### src/rtl/seq_pkg.sv
// Shared definitions for the serial word transmitter and its downstream detector.
// Holds the 2-bit FSM state encoding and the default idle line level.
// No ports; import with seq_pkg::*.
package seq_pkg;

  // Value 2'd3 is unused; the FSM treats it as illegal and recovers to ST_IDLE.
  typedef enum logic [1:0] {
    ST_IDLE  = 2'd0,
    ST_SHIFT = 2'd1,
    ST_PAR   = 2'd2
  } state_t;

  // Level driven on the serial line when no bit is being sent.
  localparam logic IDLE_LEVEL_DFLT = 1'b0;

endpackage

### src/rtl/serial_word_tx.sv
// Parallel-in/serial-out transmitter: takes WIDTH-bit words over valid/ready and
// shifts them out MSB-first, one bit per clk, with no gap between back-to-back words.
// Latency: word accepted at edge N shows din[WIDTH-1] in the cycle after edge N.
// Backpressure: din_ready only in IDLE and in the final-bit cycle (or the parity
// cycle when SERIAL_WORD_TX_PARITY_EN is defined), never while clr is high.
// Optional feature: define SERIAL_WORD_TX_PARITY_EN to append one even-parity bit.
// Ports:
//   clk, clr            clock and synchronous active-high reset
//   din_valid, din      upstream word and its valid flag
//   din_ready           block can take a word this cycle (combinational)
//   d_out, d_valid      serial bit and its qualifier (registered)
//   busy                word in flight (registered)
//   done                one-cycle pulse on the final bit of a word (registered)
module serial_word_tx
  import seq_pkg::*;
#(
  parameter int   WIDTH      = 8,
  parameter logic IDLE_LEVEL = IDLE_LEVEL_DFLT
) (
  input  logic             clk,
  input  logic             clr,
  input  logic             din_valid,
  input  logic [WIDTH-1:0] din,
  output logic             din_ready,
  output logic             d_out,
  output logic             d_valid,
  output logic             busy,
  output logic             done
);

  localparam int CW = $clog2(WIDTH);

  state_t           state, state_nxt;
  logic [WIDTH-1:0] shreg, shreg_nxt;
  logic [CW-1:0]    cnt, cnt_nxt;
  logic             d_out_nxt, d_valid_nxt, done_nxt;
  logic             accept;
`ifdef SERIAL_WORD_TX_PARITY_EN
  // Parity is captured at load time because the shift register is consumed bit by bit.
  logic             par, par_nxt;
`endif

  // Ready is combinational so the next word can be taken in the last-bit cycle
  // and its MSB follows immediately.
  always_comb begin
    din_ready = 1'b0;
    if (!clr) begin
      case (state)
        ST_IDLE:  din_ready = 1'b1;
`ifdef SERIAL_WORD_TX_PARITY_EN
        ST_PAR:   din_ready = 1'b1;
`else
        ST_SHIFT: din_ready = (cnt == '0);
`endif
        default:  din_ready = 1'b0;
      endcase
    end
  end

  assign accept = din_valid && din_ready;

  always_comb begin
    state_nxt = state;
    shreg_nxt = shreg;
    cnt_nxt   = cnt;
`ifdef SERIAL_WORD_TX_PARITY_EN
    par_nxt   = par;
`endif

    case (state)
      ST_IDLE: begin
        if (accept) begin
          state_nxt = ST_SHIFT;
          shreg_nxt = din;
          cnt_nxt   = CW'(WIDTH - 1);
`ifdef SERIAL_WORD_TX_PARITY_EN
          par_nxt   = ^din;
`endif
        end
      end
      ST_SHIFT: begin
        if (cnt != '0) begin
          shreg_nxt = {shreg[WIDTH-2:0], 1'b0};
          cnt_nxt   = cnt - 1'b1;
        end else if (accept) begin
          // Reload on the last bit: next word continues without an idle cycle.
          shreg_nxt = din;
          cnt_nxt   = CW'(WIDTH - 1);
        end else begin
          shreg_nxt = {shreg[WIDTH-2:0], 1'b0};
`ifdef SERIAL_WORD_TX_PARITY_EN
          state_nxt = ST_PAR;
`else
          state_nxt = ST_IDLE;
`endif
        end
      end
`ifdef SERIAL_WORD_TX_PARITY_EN
      ST_PAR: begin
        if (accept) begin
          state_nxt = ST_SHIFT;
          shreg_nxt = din;
          cnt_nxt   = CW'(WIDTH - 1);
          par_nxt   = ^din;
        end else begin
          state_nxt = ST_IDLE;
        end
      end
`endif
      default: state_nxt = ST_IDLE;
    endcase

    // Outputs are registered from the next-state view so they line up with
    // the state they describe.
    d_out_nxt   = IDLE_LEVEL;
    d_valid_nxt = 1'b0;
    done_nxt    = 1'b0;
    case (state_nxt)
      ST_SHIFT: begin
        d_out_nxt   = shreg_nxt[WIDTH-1];
        d_valid_nxt = 1'b1;
`ifndef SERIAL_WORD_TX_PARITY_EN
        done_nxt    = (cnt_nxt == '0);
`endif
      end
`ifdef SERIAL_WORD_TX_PARITY_EN
      ST_PAR: begin
        d_out_nxt   = par_nxt;
        d_valid_nxt = 1'b1;
        done_nxt    = 1'b1;
      end
`endif
      default: ;
    endcase
  end

  always_ff @(posedge clk) begin
    if (clr) begin
      state   <= ST_IDLE;
      shreg   <= '0;
      cnt     <= '0;
      d_out   <= IDLE_LEVEL;
      d_valid <= 1'b0;
      busy    <= 1'b0;
      done    <= 1'b0;
`ifdef SERIAL_WORD_TX_PARITY_EN
      par     <= 1'b0;
`endif
    end else begin
      state   <= state_nxt;
      shreg   <= shreg_nxt;
      cnt     <= cnt_nxt;
      d_out   <= d_out_nxt;
      d_valid <= d_valid_nxt;
      busy    <= d_valid_nxt;
      done    <= done_nxt;
`ifdef SERIAL_WORD_TX_PARITY_EN
      par     <= par_nxt;
`endif
    end
  end

endmodule

### config.mk
export PLATFORM = ihp-sg13g2
export DESIGN_NAME = serial_word_tx
export DESIGN_NICKNAME = d
export VERILOG_FILES = /design/src/rtl/seq_pkg.sv /design/src/rtl/serial_word_tx.sv
export SDC_FILE = /design/constraint.sdc
export NUM_CORES = 1
export LEC_CHECK = 0
export BUFFER_PORTS_ARGS = -buffer_cell sg13g2_buf_4
export CAP_MARGIN = 15
export CORE_AREA = 18 18 81 84
export CTS_BUF_LIST = sg13g2_buf_8
export DETAILED_ROUTE_END_ITERATION = 8
export DIE_AREA = 0 0 99 102
export GPL_ROUTABILITY_DRIVEN = 0
export SYNTH_ARGS = -nofsm -noshare
export SYNTH_HDL_FRONTEND = slang
export SYNTH_SLANG_ARGS = --single-unit
### constraint.sdc
create_clock -name clk -period 1.6 [get_ports clk]
set_clock_uncertainty 0.2 [all_clocks]
set_input_delay 0.16 -clock clk [delete_from_list [all_inputs] [get_ports clk]]
set_output_delay 0.16 -clock clk [all_outputs]
set_load 0.01 [all_outputs]
### ihp-sg13g2_excerpts/config.mk
# From ihp-sg13g2/config.mk (excerpt)
# A value set with ?= is a default, which the design's own settings replace.
export DONT_USE_CELLS += \
sg13g2_lgcp_1 \
sg13g2_sighold \
sg13g2_slgcp_1 \
sg13g2_dfrbp_2
export IO_PLACER_V ?= Metal2
export IO_PLACER_H ?= Metal3
export MIN_ROUTING_LAYER    ?= Metal2
export MAX_ROUTING_LAYER    ?= Metal5
### ihp-sg13g2_excerpts/tech.lef
# From ihp-sg13g2/lef/sg13g2_tech.lef (excerpt)
LAYER Metal2
  TYPE ROUTING ;
  DIRECTION VERTICAL ;
  PITCH 0.48 ;
  WIDTH 0.20 ;
END Metal2
LAYER Metal3
  TYPE ROUTING ;
  DIRECTION HORIZONTAL ;
  PITCH 0.42 ;
  WIDTH 0.20 ;
END Metal3
LAYER Metal4
  TYPE ROUTING ;
  DIRECTION VERTICAL ;
  PITCH 0.48 ;
  WIDTH 0.20 ;
END Metal4
LAYER Metal5
  TYPE ROUTING ;
  DIRECTION HORIZONTAL ;
  PITCH 0.42 ;
  WIDTH 0.20 ;
END Metal5
# From ihp-sg13g2/lef/sg13g2_stdcell.lef (excerpt)
SITE CoreSite
  CLASS CORE ;
  SIZE 0.48 BY 3.78 ;
END CoreSite
### ihp-sg13g2_excerpts/setRC.tcl
# From ihp-sg13g2/setRC.tcl (excerpt)
# Resistance in kohm and capacitance in pF, per um of wire. Final timing uses extracted values instead.
set_layer_rc -layer Metal2 -resistance 2.53519E-03 -capacitance 1.69121E-04
set_layer_rc -layer Metal3 -resistance 1.54329E-03 -capacitance 1.82832E-04
set_layer_rc -layer Metal4 -resistance 6.31424E-04 -capacitance 1.66454E-04
set_layer_rc -layer Metal5 -resistance 6.84051E-04 -capacitance 8.57431E-05
set_wire_rc -signal -resistance 2.07259E-03 -capacitance 1.73072E-04
set_wire_rc -clock -resistance 2.48603E-03 -capacitance 1.44812E-04
### ihp-sg13g2_excerpts/cells.lib
/* Parts of the Liberty data used for synthesis and timing (excerpt, values as in the source). It
   holds, for a selection of cell families, the type with the most total area after synthesis (run
   1). It also covers part of the worst setup path after synthesis (run 1). Delay tables are given
   for some arcs of that path. Of an arc's conditions, only those that set its delay on the path are
   kept. Everything else is left out. */
/* ihp-sg13g2/lib/sg13g2_stdcell_typ_1p20V_25C.lib */
library (sg13g2_stdcell_typ_1p20V_25C) {
  delay_model : table_lookup;
  capacitive_load_unit (1,pf);
  leakage_power_unit : "1pW";
  time_unit : "1ns";
  voltage_unit : "1V";
  input_threshold_pct_fall : 50;
  input_threshold_pct_rise : 50;
  nom_temperature : 25;
  nom_voltage : 1.2;
  output_threshold_pct_fall : 50;
  output_threshold_pct_rise : 50;
  slew_lower_threshold_pct_fall : 20;
  slew_lower_threshold_pct_rise : 20;
  slew_upper_threshold_pct_fall : 80;
  slew_upper_threshold_pct_rise : 80;
  operating_conditions (sg13g2_stdcell_typ_1p20V_25C) {
    process : 1;
    temperature : 25;
    voltage : 1.2;
  }
  lu_table_template (TIMING_DELAY_7x7ds1) {
    variable_1 : input_net_transition;
    variable_2 : total_output_net_capacitance;
  }
  cell (sg13g2_a21oi_1) {
    area : 9.072;
    cell_leakage_power : 114.477;
    pin (Y) {
      direction : "output";
      function : "!((A1*A2)+B1)";
    }
    pin (A1) {
      direction : "input";
      capacitance : 0.00301392;
    }
    pin (A2) {
      direction : "input";
      capacitance : 0.00304949;
    }
    pin (B1) {
      direction : "input";
      capacitance : 0.00287829;
    }
  }
  cell (sg13g2_a221oi_1) {
    area : 14.5152;
    pin (Y) {
      direction : "output";
      function : "!((A1*A2)+(B1*B2)+C1)";
      timing () {
        related_pin : "A2";
        timing_sense : negative_unate;
        timing_type : combinational;
        when : "(A1 * !B1 * !B2 * !C1)";
        cell_fall (TIMING_DELAY_7x7ds1) {
          index_1 ("0.0186, 0.0966, 0.174, 0.3294, 0.6408, 1.263, 2.5074");
          index_2 ("0.001, 0.0234, 0.039, 0.0648, 0.108, 0.18, 0.3");
          values ( \
            "0.0552026, 0.155315, 0.220844, 0.327872, 0.505909, 0.801355, 1.29329", \
            "0.0883934, 0.192661, 0.25844, 0.365528, 0.543579, 0.839288, 1.33081", \
            "0.112074, 0.226075, 0.293782, 0.401708, 0.579876, 0.87565, 1.36818", \
            "0.147756, 0.282244, 0.356759, 0.470356, 0.651347, 0.947513, 1.43954", \
            "0.198737, 0.371859, 0.460826, 0.589753, 0.785599, 1.09101, 1.58485", \
            "0.266986, 0.505638, 0.619567, 0.780686, 1.01003, 1.34929, 1.86871", \
            "0.356952, 0.690319, 0.850505, 1.06355, 1.35743, 1.76887, 2.35952" \
          );
        }
      }
    }
    pin (A1) {
      direction : "input";
      capacitance : 0.00296655;
    }
    pin (A2) {
      direction : "input";
      capacitance : 0.00300247;
    }
    pin (B1) {
      direction : "input";
      capacitance : 0.00292453;
    }
    pin (B2) {
      direction : "input";
      capacitance : 0.00302059;
    }
    pin (C1) {
      direction : "input";
      capacitance : 0.0028559;
    }
  }
  cell (sg13g2_and2_1) {
    area : 9.072;
    pin (X) {
      direction : "output";
      function : "(A*B)";
      timing () {
        related_pin : "B";
        timing_sense : positive_unate;
        timing_type : combinational;
        cell_rise (TIMING_DELAY_7x7ds1) {
          index_1 ("0.0186, 0.0966, 0.174, 0.3294, 0.6408, 1.263, 2.5074");
          index_2 ("0.001, 0.0234, 0.039, 0.0648, 0.108, 0.18, 0.3");
          values ( \
            "0.0708644, 0.139707, 0.183297, 0.254913, 0.374553, 0.573992, 0.906072", \
            "0.101782, 0.171414, 0.21506, 0.286705, 0.406499, 0.60576, 0.938076", \
            "0.12286, 0.19369, 0.237393, 0.309169, 0.428788, 0.628273, 0.960245", \
            "0.153264, 0.226618, 0.270243, 0.341977, 0.461873, 0.661303, 0.993491", \
            "0.194895, 0.275986, 0.319144, 0.390797, 0.510158, 0.709518, 1.04161", \
            "0.249501, 0.343695, 0.388548, 0.460117, 0.57928, 0.778562, 1.11102", \
            "0.321032, 0.436225, 0.485923, 0.559083, 0.679413, 0.879465, 1.2122" \
          );
        }
      }
    }
    pin (A) {
      direction : "input";
      capacitance : 0.00254256;
    }
    pin (B) {
      direction : "input";
      capacitance : 0.00253612;
    }
  }
  cell (sg13g2_buf_8) {
    area : 23.5872;
    pin (X) {
      direction : "output";
      function : "A";
      timing () {
        related_pin : "A";
        timing_sense : positive_unate;
        timing_type : combinational;
        cell_rise (TIMING_DELAY_7x7ds1) {
          index_1 ("0.0186, 0.0966, 0.174, 0.3294, 0.6408, 1.263, 2.5074");
          index_2 ("0.001, 0.1872, 0.312, 0.5184, 0.864, 1.44, 2.4");
          values ( \
            "0.0558704, 0.128711, 0.172578, 0.244419, 0.365035, 0.565099, 0.898737", \
            "0.0936785, 0.167695, 0.211413, 0.283443, 0.403843, 0.604508, 0.938082", \
            "0.118276, 0.194256, 0.23788, 0.309986, 0.430223, 0.630608, 0.964049", \
            "0.153844, 0.234287, 0.277558, 0.348997, 0.468887, 0.668695, 1.00243", \
            "0.202884, 0.292883, 0.335451, 0.406911, 0.526009, 0.725633, 1.05896", \
            "0.269509, 0.377137, 0.419155, 0.489546, 0.608051, 0.806617, 1.13888", \
            "0.359444, 0.487487, 0.536873, 0.606497, 0.725066, 0.923544, 1.25452" \
          );
        }
      }
    }
    pin (A) {
      direction : "input";
      capacitance : 0.00856578;
    }
  }
  cell (sg13g2_dfrbpq_1) {
    area : 48.9888;
    cell_leakage_power : 510.516;
    pin (Q) {
      direction : "output";
      function : "IQ";
    }
    pin (CLK) {
      direction : "input";
      capacitance : 0.00276968;
    }
    pin (D) {
      direction : "input";
      capacitance : 0.00141962;
    }
    pin (RESET_B) {
      direction : "input";
      capacitance : 0.00508666;
    }
    ff (IQ,IQN) {
      clear : "RESET_B'";
      clocked_on : "CLK";
      next_state : "D";
    }
  }
  cell (sg13g2_mux2_1) {
    area : 18.144;
    cell_leakage_power : 246.339;
    pin (X) {
      direction : "output";
      function : "(!S*A0)+(S*A1)";
    }
    pin (A0) {
      direction : "input";
      capacitance : 0.00278055;
    }
    pin (A1) {
      direction : "input";
      capacitance : 0.00288461;
    }
    pin (S) {
      direction : "input";
      capacitance : 0.00505031;
    }
  }
  cell (sg13g2_nand2_1) {
    area : 7.2576;
    cell_leakage_power : 81.2456;
    pin (Y) {
      direction : "output";
      function : "!(A*B)";
    }
    pin (A) {
      direction : "input";
      capacitance : 0.00288593;
    }
    pin (B) {
      direction : "input";
      capacitance : 0.00297812;
    }
  }
}
Use of the excerpt's cells after synthesis (run 1)

Cells by type:

| library cell     | count | area of all instances (µm²) |
|---|---|---|
| dfrbpq_1         | 14    | 685.8 |
| mux2_1           | 8     | 145.2 |
| a21oi_1          | 9     | 81.6 |
| nand2_1          | 9     | 65.3 |
| a221oi_1         | 4     | 58.1 |
| buf_8            | 1     | 23.6 |
| and2_1           | 1     | 9.1 |
| other types (12) | 30    | 284.6 |
| all cells        | 76    | 1,353.3 |

Cell delays on the worst setup path before layout (run 1)

Ideal clock, no wire load.

Path kind: register to register
Launch clock arrival: 0.0000 ns

Arcs:

| library cell | pins     | edges        | input transition (ns) | fanout | load capacitance (pF) | arc delay (ns) |
|---|---|---|---|---|---|---|
| dfrbpq_1     | CLK -> Q | rise -> fall | 0.0000                | 6      | 0.0239                | 0.2013 |
| nor3_2       | A -> Y   | fall -> rise | 0.0803                | 6      | 0.0182                | 0.1673 |
| and2_1       | B -> X   | rise -> rise | 0.1541                | 1      | 0.0087                | 0.1417 |
| buf_8        | A -> X   | rise -> rise | 0.0511                | 8      | 0.0251                | 0.0811 |
| a221oi_1     | A2 -> Y  | rise -> fall | 0.0274                | 2      | 0.0057                | 0.0800 |
| nor2_1       | B -> Y   | fall -> rise | 0.0801                | 1      | 0.0014                | 0.0561 |

Arrival time: 0.7276 ns
Data required time: 1.2767 ns
Setup slack: 0.5491 ns

==> results.txt, run 1 <==
H-tree lvl count - 1
hpwl dp - 1.79 mm
drt first pass iters - 4
Metal3 Wirelength - 1.07 mm
nets - 120
Setup Fix Bufs, Post-CTS - 0
Clk pin slew, worst setup/hold paths - 0.03 ns
Final TNS setup - 0 ns
clock tree buffer depth - 2
post-route cell area - 0.00171 sq mm
fin cells - 107
Yosys cell types - 19
Leakage - 0.152 uW
Residual DRC - 0
CORE AREA - 0.00401 sq mm
# setup viols final - 0
DRT Wirelength - 2.31 mm
GRT Overall Usage - 3.42%
actual slew at the worst max-slew pin - 0.260 ns
CP delay by family, top - buffers and inverters
status - finished clean
Fmax - 0.671 GHz
CP endpoint kind - register
row cnt - 17
Hold Fails Final Rpt - 0
gr ovfl total - 0
worst-path cell chain - dlygate4sd3_1 -> buf_4 -> nor2b_1 -> buf_1 -> mux2_1 -> a22oi_1 -> a21oi_1
Ports - 16
I/O Buffers - 15
DRT iter0 DRCs - 54
# diodes - 0
fillers - 252
largest net degree at the start of global routing - 9
cell count after synthesis - 76
CTS Root Cell - buf_8
placed cells - 103
Crit path buffers/inverters - 3
RSZ-0062 raised after global routing - false
most common cell after layout, fill and taps aside - buf_4
WP data arrival - 1.29 ns
CP required - 1.40 ns
Cell Area, Synth - 0.00135 sq mm
Min-Delay Path Class - input pin to register
area grow syn2layout - 26.7%
Wirelength per Cell - 21.6 um
synth warn - 1
layout cell share with drive strength beyond 1 - 18.7%
commonest non-fill, non-tap cells in the layout - buf_4, dfrbpq_1, tiehi
Die H - 102 um
max-fanout violation count - 0
CP Launch Type - input pin
DRT Metal2 WL - 1.19 mm
Antenna Violating Nets Remaining - 0
die footprint - 0.0101 sq mm
global-route wire length before repair - 3.82 mm
CP Class - input pin to register
max-slew violation count - 0
Max Fanout on Critical Path - 8
Placed Area - 0.00163 sq mm
Die X - 99 um
worst skew pair latency - 0.13 ns
CTS Buf Count - 3
max_cap viols - 0
via/cell ratio - 5.62
critical path's slowest cell - dlygate4sd3_1
vias in the first global route - 611
register bit count reported by yosys - 14
Peak supply drop - 3.18 mV
min cycle time layout - 1.49 ns
antenna violations before repair - 0
Vias - 601
Initial Utilization - 33.8%
CTS Sinks - 14
Tap Cells - 0
Metal4 wire length - 40 um
Max-slew headroom - 89.6%
Seq/Total Area, Yosys - 50.7%
part of the cycle the worst path needs - 93.2%
Worst path max stage delay - 0.36 ns
P per Cell Area - 491 mW/mm^2
TritonCTS clock tree - done
Syn Area/Cell - 17.8 sq um
-- sequential cells by signal, indices dropped and copies added, names as in the netlist --
signal,cells
shreg,8
cnt,3
busy,1
d_out,1
done,1
-- worst reg2reg max path, delay by kind of cell (launching register included) --
kind / cells / stage delay, ns
compound gates: 2 / 0.22
flops: 1 / 0.23
simple gates: 2 / 0.44
-- cell usage after synthesis, drive strengths merged --
| library cell | number | area, sq um |
|---|---|---|
| a21oi | 9 | 81.6 |
| a221oi | 4 | 58.1 |
| a22oi | 7 | 75.9 |
| and2 | 1 | 9.07 |
| buf | 5 | 67.1 |
| dfrbpq | 14 | 686 |
| inv | 4 | 23.6 |
| mux2 | 8 | 145 |
| nand2 | 9 | 65.3 |
| nor2 | 4 | 29.0 |
| nor2b | 4 | 36.3 |
| nor3 | 1 | 16.3 |
| nor4 | 1 | 10.9 |
| o21ai | 3 | 27.2 |
| tiehi | 1 | 7.26 |
| xor2 | 1 | 14.5 |
-- metal layers --
metal | share of wire [%] | up-vias | GRT usage, %
Metal1 | - | 330 | -
Metal5 | 0 | - | 0
Metal2 | 52 | 259 | 8.60
Metal4 | 1.7 | 0 | 0.0940
Metal3 | 46 | 12 | 5.31
-- what timing repair did --
action,in CTS,in global routing
resized for setup,0,0
endpoints found under the setup margin,0,0
hold buffers,1,0
hold endpoints to repair,5,0
-- report_power, final --
group | internal (uW) | switching, uW
logic | 53.5 | 48.2
clock network | 138 | 79.8
registers | 508 | 14.3
-- kinds of logic (layout without fill, tap and decap cells) --
| logic type | Yosys count | in the layout | synth area share (%) |
|---|---|---|---|
| AND/OR/NAND/NOR | 20 | 20 | 12.3 |
| other | 1 | 14 | 0.536 |
| XOR/XNOR | 1 | 1 | 1.07 |
| flip-flops | 14 | 14 | 50.7 |
| buffers and inverters | 9 | 27 | 6.70 |
| multiplexers | 8 | 8 | 10.7 |
| AO/OA/AOI/OAI | 23 | 23 | 17.9 |
-- final cells by class --
class	count	area (sq um)	area share, %
inverters	4	23.6	1.38
multi-input cells	52	570	33.2
clock buffers	3	70.8	4.13
flip-flops and latches	14	686	40.0
repair buffers	20	263	15.3
tie cells	14	102	5.93
-- through the flow --
step	hold slack (ns)	setup slack [ns]	util [%]	power, uW
floorplan	0.0158	0.549	-	592
global placement	0.0823	0.348	40.6	624
detailed placement	0.0825	0.319	40.6	626
CTS	0.0392	0.105	42.8	848
global route	0.0520	0.0256	42.8	876
finish	0.0406	0.109	42.8	842
-- path summary, 6_finish.rpt --
path                              start                     to  slack, ns  depth (start not counted)
setup reg to reg      cnt[1]$_SDFF_PP0_  shreg[3]$_SDFFE_PP0P_       0.37                          4
setup / recovery                    clr  shreg[4]$_SDFFE_PP0P_       0.11                          7
hold reg to reg   shreg[1]$_SDFFE_PP0P_  shreg[2]$_SDFFE_PP0P_       0.09                          2
hold / removal                   din[0]  shreg[0]$_SDFFE_PP0P_       0.04                          3
Power figures use the tool's default switching activity.
==> inputs of run 2 (changes only) <==
==> constraint.sdc (replaced) <==
create_clock -name clk -period 1.6 [get_ports clk]
set_clock_uncertainty 0.2 [all_clocks]
set_input_delay 0.32 -clock clk [delete_from_list [all_inputs] [get_ports clk]]
set_output_delay 0.32 -clock clk [all_outputs]
set_load 0.01 [all_outputs]
==> results.txt, run 2 (synthesized netlist as in run 1, its figures left out) <==
Logic pwr share - 12.0%
Antenna Violating Nets Remaining - 0
Die H - 102 um
Tap Cells - 0
H-tree lvl count - 1
die footprint - 0.0101 sq mm
Fmax - 0.748 GHz
Net Sw Power - 139 uW
reg2reg setup slack - 0.40 ns
via/cell ratio - 5.58
commonest non-fill, non-tap cells in the layout - buf_4, dfrbpq_1, tiehi
worst r2r src - cnt[1]$_SDFF_PP0_
WHS Endpoint - shreg[5]$_SDFFE_PP0P_
status - finished clean
Die X - 99 um
hold path start - shreg[4]$_SDFFE_PP0P_
Max-slew headroom - 89.4%
Peak supply drop - 2.62 mV
internal cell power - 699 uW
critical path's slowest cell - dfrbpq_1
share of power burned in registers - 62.3%
# setup viols final - 0
worst-case reg-to-reg path depth - 4
Wirelength per Cell - 21.6 um
area grow syn2layout - 25.6%
P per Cell Area - 493 mW/mm^2
Final TNS setup - 0 ns
Largest Register - shreg
layout cell share with drive strength beyond 1 - 19.8%
CTS Sinks - 14
DRT iter0 DRCs - 48
antenna violations before repair - 0
CP required - 1.08 ns
Sw Share - 16.6%
Worst path max stage delay - 0.23 ns
Initial Utilization - 33.8%
Hold Fails Final Rpt - 0
nets - 119
fin cells - 106
Crit path buffers/inverters - 2
DRT Wirelength - 2.29 mm
worst skew pair latency - 0.13 ns
CORE AREA - 0.00401 sq mm
hpwl dp - 1.79 mm
Leakage - 0.151 uW
GRT Overall Usage - 3.49%
RSZ-0062 raised after global routing - false
Min-Delay Path Class - register to register
max-slew violation count - 0
CTS Buf Count - 3
actual slew at the worst max-slew pin - 0.266 ns
CP endpoint kind - primary output
largest net degree at the start of global routing - 9
Clk pin slew, worst setup/hold paths - 0.03 ns
placed cells - 103
Max Fanout on Critical Path - 6
max reg flops - 8
Setup Fix Bufs, Post-CTS - 0
Largest regs - shreg x8, cnt x3
Metal4 wire length - 13 um
worst-path cell chain - nor3_2 -> inv_1 -> a21oi_1 -> buf_4
Vias - 592
I/O Buffers - 15
DRT Metal2 WL - 1.22 mm
max-fanout violation count - 0
min cycle time layout - 1.34 ns
cell count along the critical path - 4
part of the cycle the worst path needs - 83.6%
row cnt - 17
# diodes - 0
CP Launch Type - register
CP Class - register to primary output
clock tree buffer depth - 2
CTS Root Cell - buf_8
Ports - 16
worst flop-to-flop path endpoint - shreg[7]$_SDFF_PP0_
Metal3 Wirelength - 1.05 mm
WP data arrival - 0.82 ns
post-CTS sizing - 0
hold slack - 0.0986 ns
CP delay by family, top - flip-flops
cell depth of the worst hold path - 2
TritonCTS clock tree - done
gr ovfl total - 0
max_cap viols - 0
drt first pass iters - 4
Residual DRC - 0
most common cell after layout, fill and taps aside - buf_4
vias in the first global route - 635
global-route wire length before repair - 3.84 mm
Clk pwr share - 25.7%
Post-CTS Hold Buffers - 0
## run 2: cell types whose count changed in the layout (fill, tap and decap cells not counted), sizes merged
cell	change
dlygate4sd3	-1
## run 2: metrics by stage
stage | utilization (%) | setup slack [ns] | total power, uW | instance area, sq um
2_1_floorplan | - | 0.402 | 592 | 1450
3_3_place_gp | 40.6 | 0.205 | 624 | 1630
3_5_place_dp | 40.6 | 0.159 | 626 | 1630
4_1_cts | 42.4 | 0.257 | 848 | 1700
5_1_grt | 42.4 | 0.187 | 873 | 1700
6_report | 42.4 | 0.262 | 838 | 1700
## run 2: cell type report
class	count	area, sq um
clock buffer	3	70.8
fill	257	2310
inverter	4	23.6
multi-input combinational	52	570
sequential	14	686
tie	14	102
timing repair buffer	19	249
## run 2: power by group through the flow
stage | clock network (uW) | logic, uW | registers [uW]
floorplan | 0 | 68.7 | 523
global placement | 0 | 98.2 | 526
detailed placement | 0 | 100 | 526
CTS | 225 | 101 | 522
global route | 235 | 113 | 524
finish | 216 | 101 | 522
## run 2: how the worst max path moves through the flow
stage,from,to,slack [ns]
floorplan,din_valid,shreg[7]$_SDFF_PP0_,0.40
global placement,din_valid,shreg[4]$_SDFFE_PP0P_,0.20
detailed placement,din_valid,shreg[2]$_SDFFE_PP0P_,0.16
CTS,cnt[1]$_SDFF_PP0_,din_ready,0.26
global route,cnt[1]$_SDFF_PP0_,din_ready,0.19
finish,cnt[1]$_SDFF_PP0_,din_ready,0.26
## run 2: worst reg2reg max path, delay by kind of cell (launching register included)
kind / cells / stage delay (ns)
and+or+nand+nor: 3 / 0.50
DFF: 1 / 0.23
AOI/OAI and AO/OA: 1 / 0.14
## run 2: per-layer routing
layer	vias up	track usage (%)	share of wire [%]
Metal1	328	-	-
Metal4	0	0	0.57
Metal2	258	8.79	53
Metal3	6	5.50	46
Metal5	-	0	0
==> inputs of run 3 (changes only) <==
clock period = 1.28 ns   (was 1.6 ns; I/O delays follow)
==> results.txt, run 3 (synthesized netlist as in run 1, its figures left out) <==
grt Metal2 use - 8.70%
max-fanout violation count - 0
CTS Sinks - 14
CTS Buf Count - 3
CP endpoint kind - primary output
Net Sw Power - 174 uW
Logic pwr share - 13.7%
commonest non-fill, non-tap cells in the layout - buf_4, dfrbpq_1, tiehi, buf_1
Die H - 102 um
I/O Buffers - 15
status - finished clean
TritonCTS clock tree - done
min cycle time layout - 1.20 ns
Vias - 631
most common cell after layout, fill and taps aside - buf_4
clock tree buffer depth - 2
area grow syn2layout - 31.5%
Crit path buffers/inverters - 2
Clk pwr share - 25.0%
hpwl dp - 1.84 mm
drt first pass iters - 4
Sw Share - 16.5%
critical path's slowest cell - dfrbpq_1
Final WS setup - 0.0761 ns
# setup viols final - 0
Metal3 Use GR - 5.61%
row cnt - 17
WP data arrival - 0.75 ns
gr ovfl total - 0
Clk pin slew, worst setup/hold paths - 0.03 ns
H-tree lvl count - 1
antenna violations before repair - 0
CORE AREA - 0.00401 sq mm
via/cell ratio - 5.39
GRT Overall Usage - 3.50%
Leakage - 0.147 uW
vias in the first global route - 650
global-route wire length before repair - 3.87 mm
Tap Cells - 0
Min-Delay Path Class - register to register
DRT Metal2 WL - 1.23 mm
max reg flops - 8
internal cell power - 883 uW
share of power burned in registers - 61.2%
DRT iter0 DRCs - 31
Fmax - 0.831 GHz
Residual DRC - 0
Max Fanout on Critical Path - 6
Die X - 99 um
Final TNS setup - 0 ns
DRT Wirelength - 2.37 mm
Largest Register - shreg
nets - 130
die footprint - 0.0101 sq mm
RSZ-0062 raised after global routing - false
# diodes - 0
actual slew at the worst max-slew pin - 0.176 ns
CP required - 0.82 ns
Post-CTS Hold Buffers - 0
CP delay by family, top - flip-flops
Metal3 Wirelength - 1.10 mm
Max-slew headroom - 93.0%
Ports - 16
max-slew violation count - 0
layout cell share with drive strength beyond 1 - 17.9%
CP Class - register to primary output
CP Launch Type - register
P per Cell Area - 594 mW/mm^2
CTS Root Cell - buf_8
Worst path max stage delay - 0.18 ns
Wirelength per Cell - 20.3 um
Top Usage Layer GRT - Metal2
Setup Slack @ Placement - 0.00502 ns
max_cap viols - 0
Initial Utilization - 33.8%
Metal4 Track Usage GR - 0%
largest net degree at the start of global routing - 9
worst-path cell chain - nor3_2 -> inv_1 -> a21oi_1 -> buf_4
worst skew pair latency - 0.13 ns
Largest regs - shreg x8, cnt x3
Hold Fails Final Rpt - 0
part of the cycle the worst path needs - 94.1%
Metal4 wire length - 47 um
Peak supply drop - 5.54 mV
Antenna Violating Nets Remaining - 0
run 3: cell count changes in the layout (fill, tap and decap cells not counted), sizes merged:
cell | before | now
buf | 22 | 33
run 3: worst paths after layout:
| path | start | end | slack [ns] | depth (start not counted) |
|---|---|---|---|---|
| max | cnt[1]$_SDFF_PP0_ | din_ready | 0.08 | 4 |
| min | shreg[3]$_SDFFE_PP0P_ | shreg[4]$_SDFFE_PP0P_ | 0.09 | 2 |
| max reg2reg | cnt[1]$_SDFF_PP0_ | shreg[7]$_SDFF_PP0_ | 0.15 | 4 |
| min reg2reg | shreg[3]$_SDFFE_PP0P_ | shreg[4]$_SDFFE_PP0P_ | 0.09 | 2 |
run 3: final cells by class:
cell class	instances	area, sq um
tie	14	102
multi-input combinational	52	570
timing repair buffer	30	328
clock buffer	3	70.8
sequential	14	686
inverter	4	23.6
fill	250	2230
run 3: power by group through the flow:
stage / combinational [uW] / clock, uW / sequential (uW)
after floorplan: 85.8 / 0 / 654
after global placement: 134 / 0 / 651
after detailed placement: 136 / 0 / 652
after CTS: 137 / 277 / 647
after global routing: 161 / 294 / 650
final: 145 / 265 / 647
run 3: routing by layer:
metal | vias up | part of all wire, %
Metal2 | 267 | 52
Metal5 | - | 0
Metal1 | 352 | -
Metal4 | 0 | 2.0
Metal3 | 12 | 46
run 3: stage by stage:
step           std cells  power, uW  util [%]  area, sq um  hold slack [ns]
2_1_floorplan         89        739         -         1450           0.0730
3_3_place_gp         110        785      41.9         1680           0.0853
3_5_place_dp         110        788      41.9         1680           0.0882
4_1_cts              113       1060      43.7         1750           0.0963
5_1_grt              117       1100      44.4         1780            0.110
6_report             117       1060      44.4         1780           0.0945
run 3: worst min-delay path, cell delays in order, from the launching register on:
cell	delay [ns]
dfrbpq_1	0.17
nand2_1	0.03
a21oi_1	0.05
run 3: timing repair:
item	in CTS	in global routing
resized for setup	0	0
setup buffers	0	4
endpoints found under the setup margin	0	1
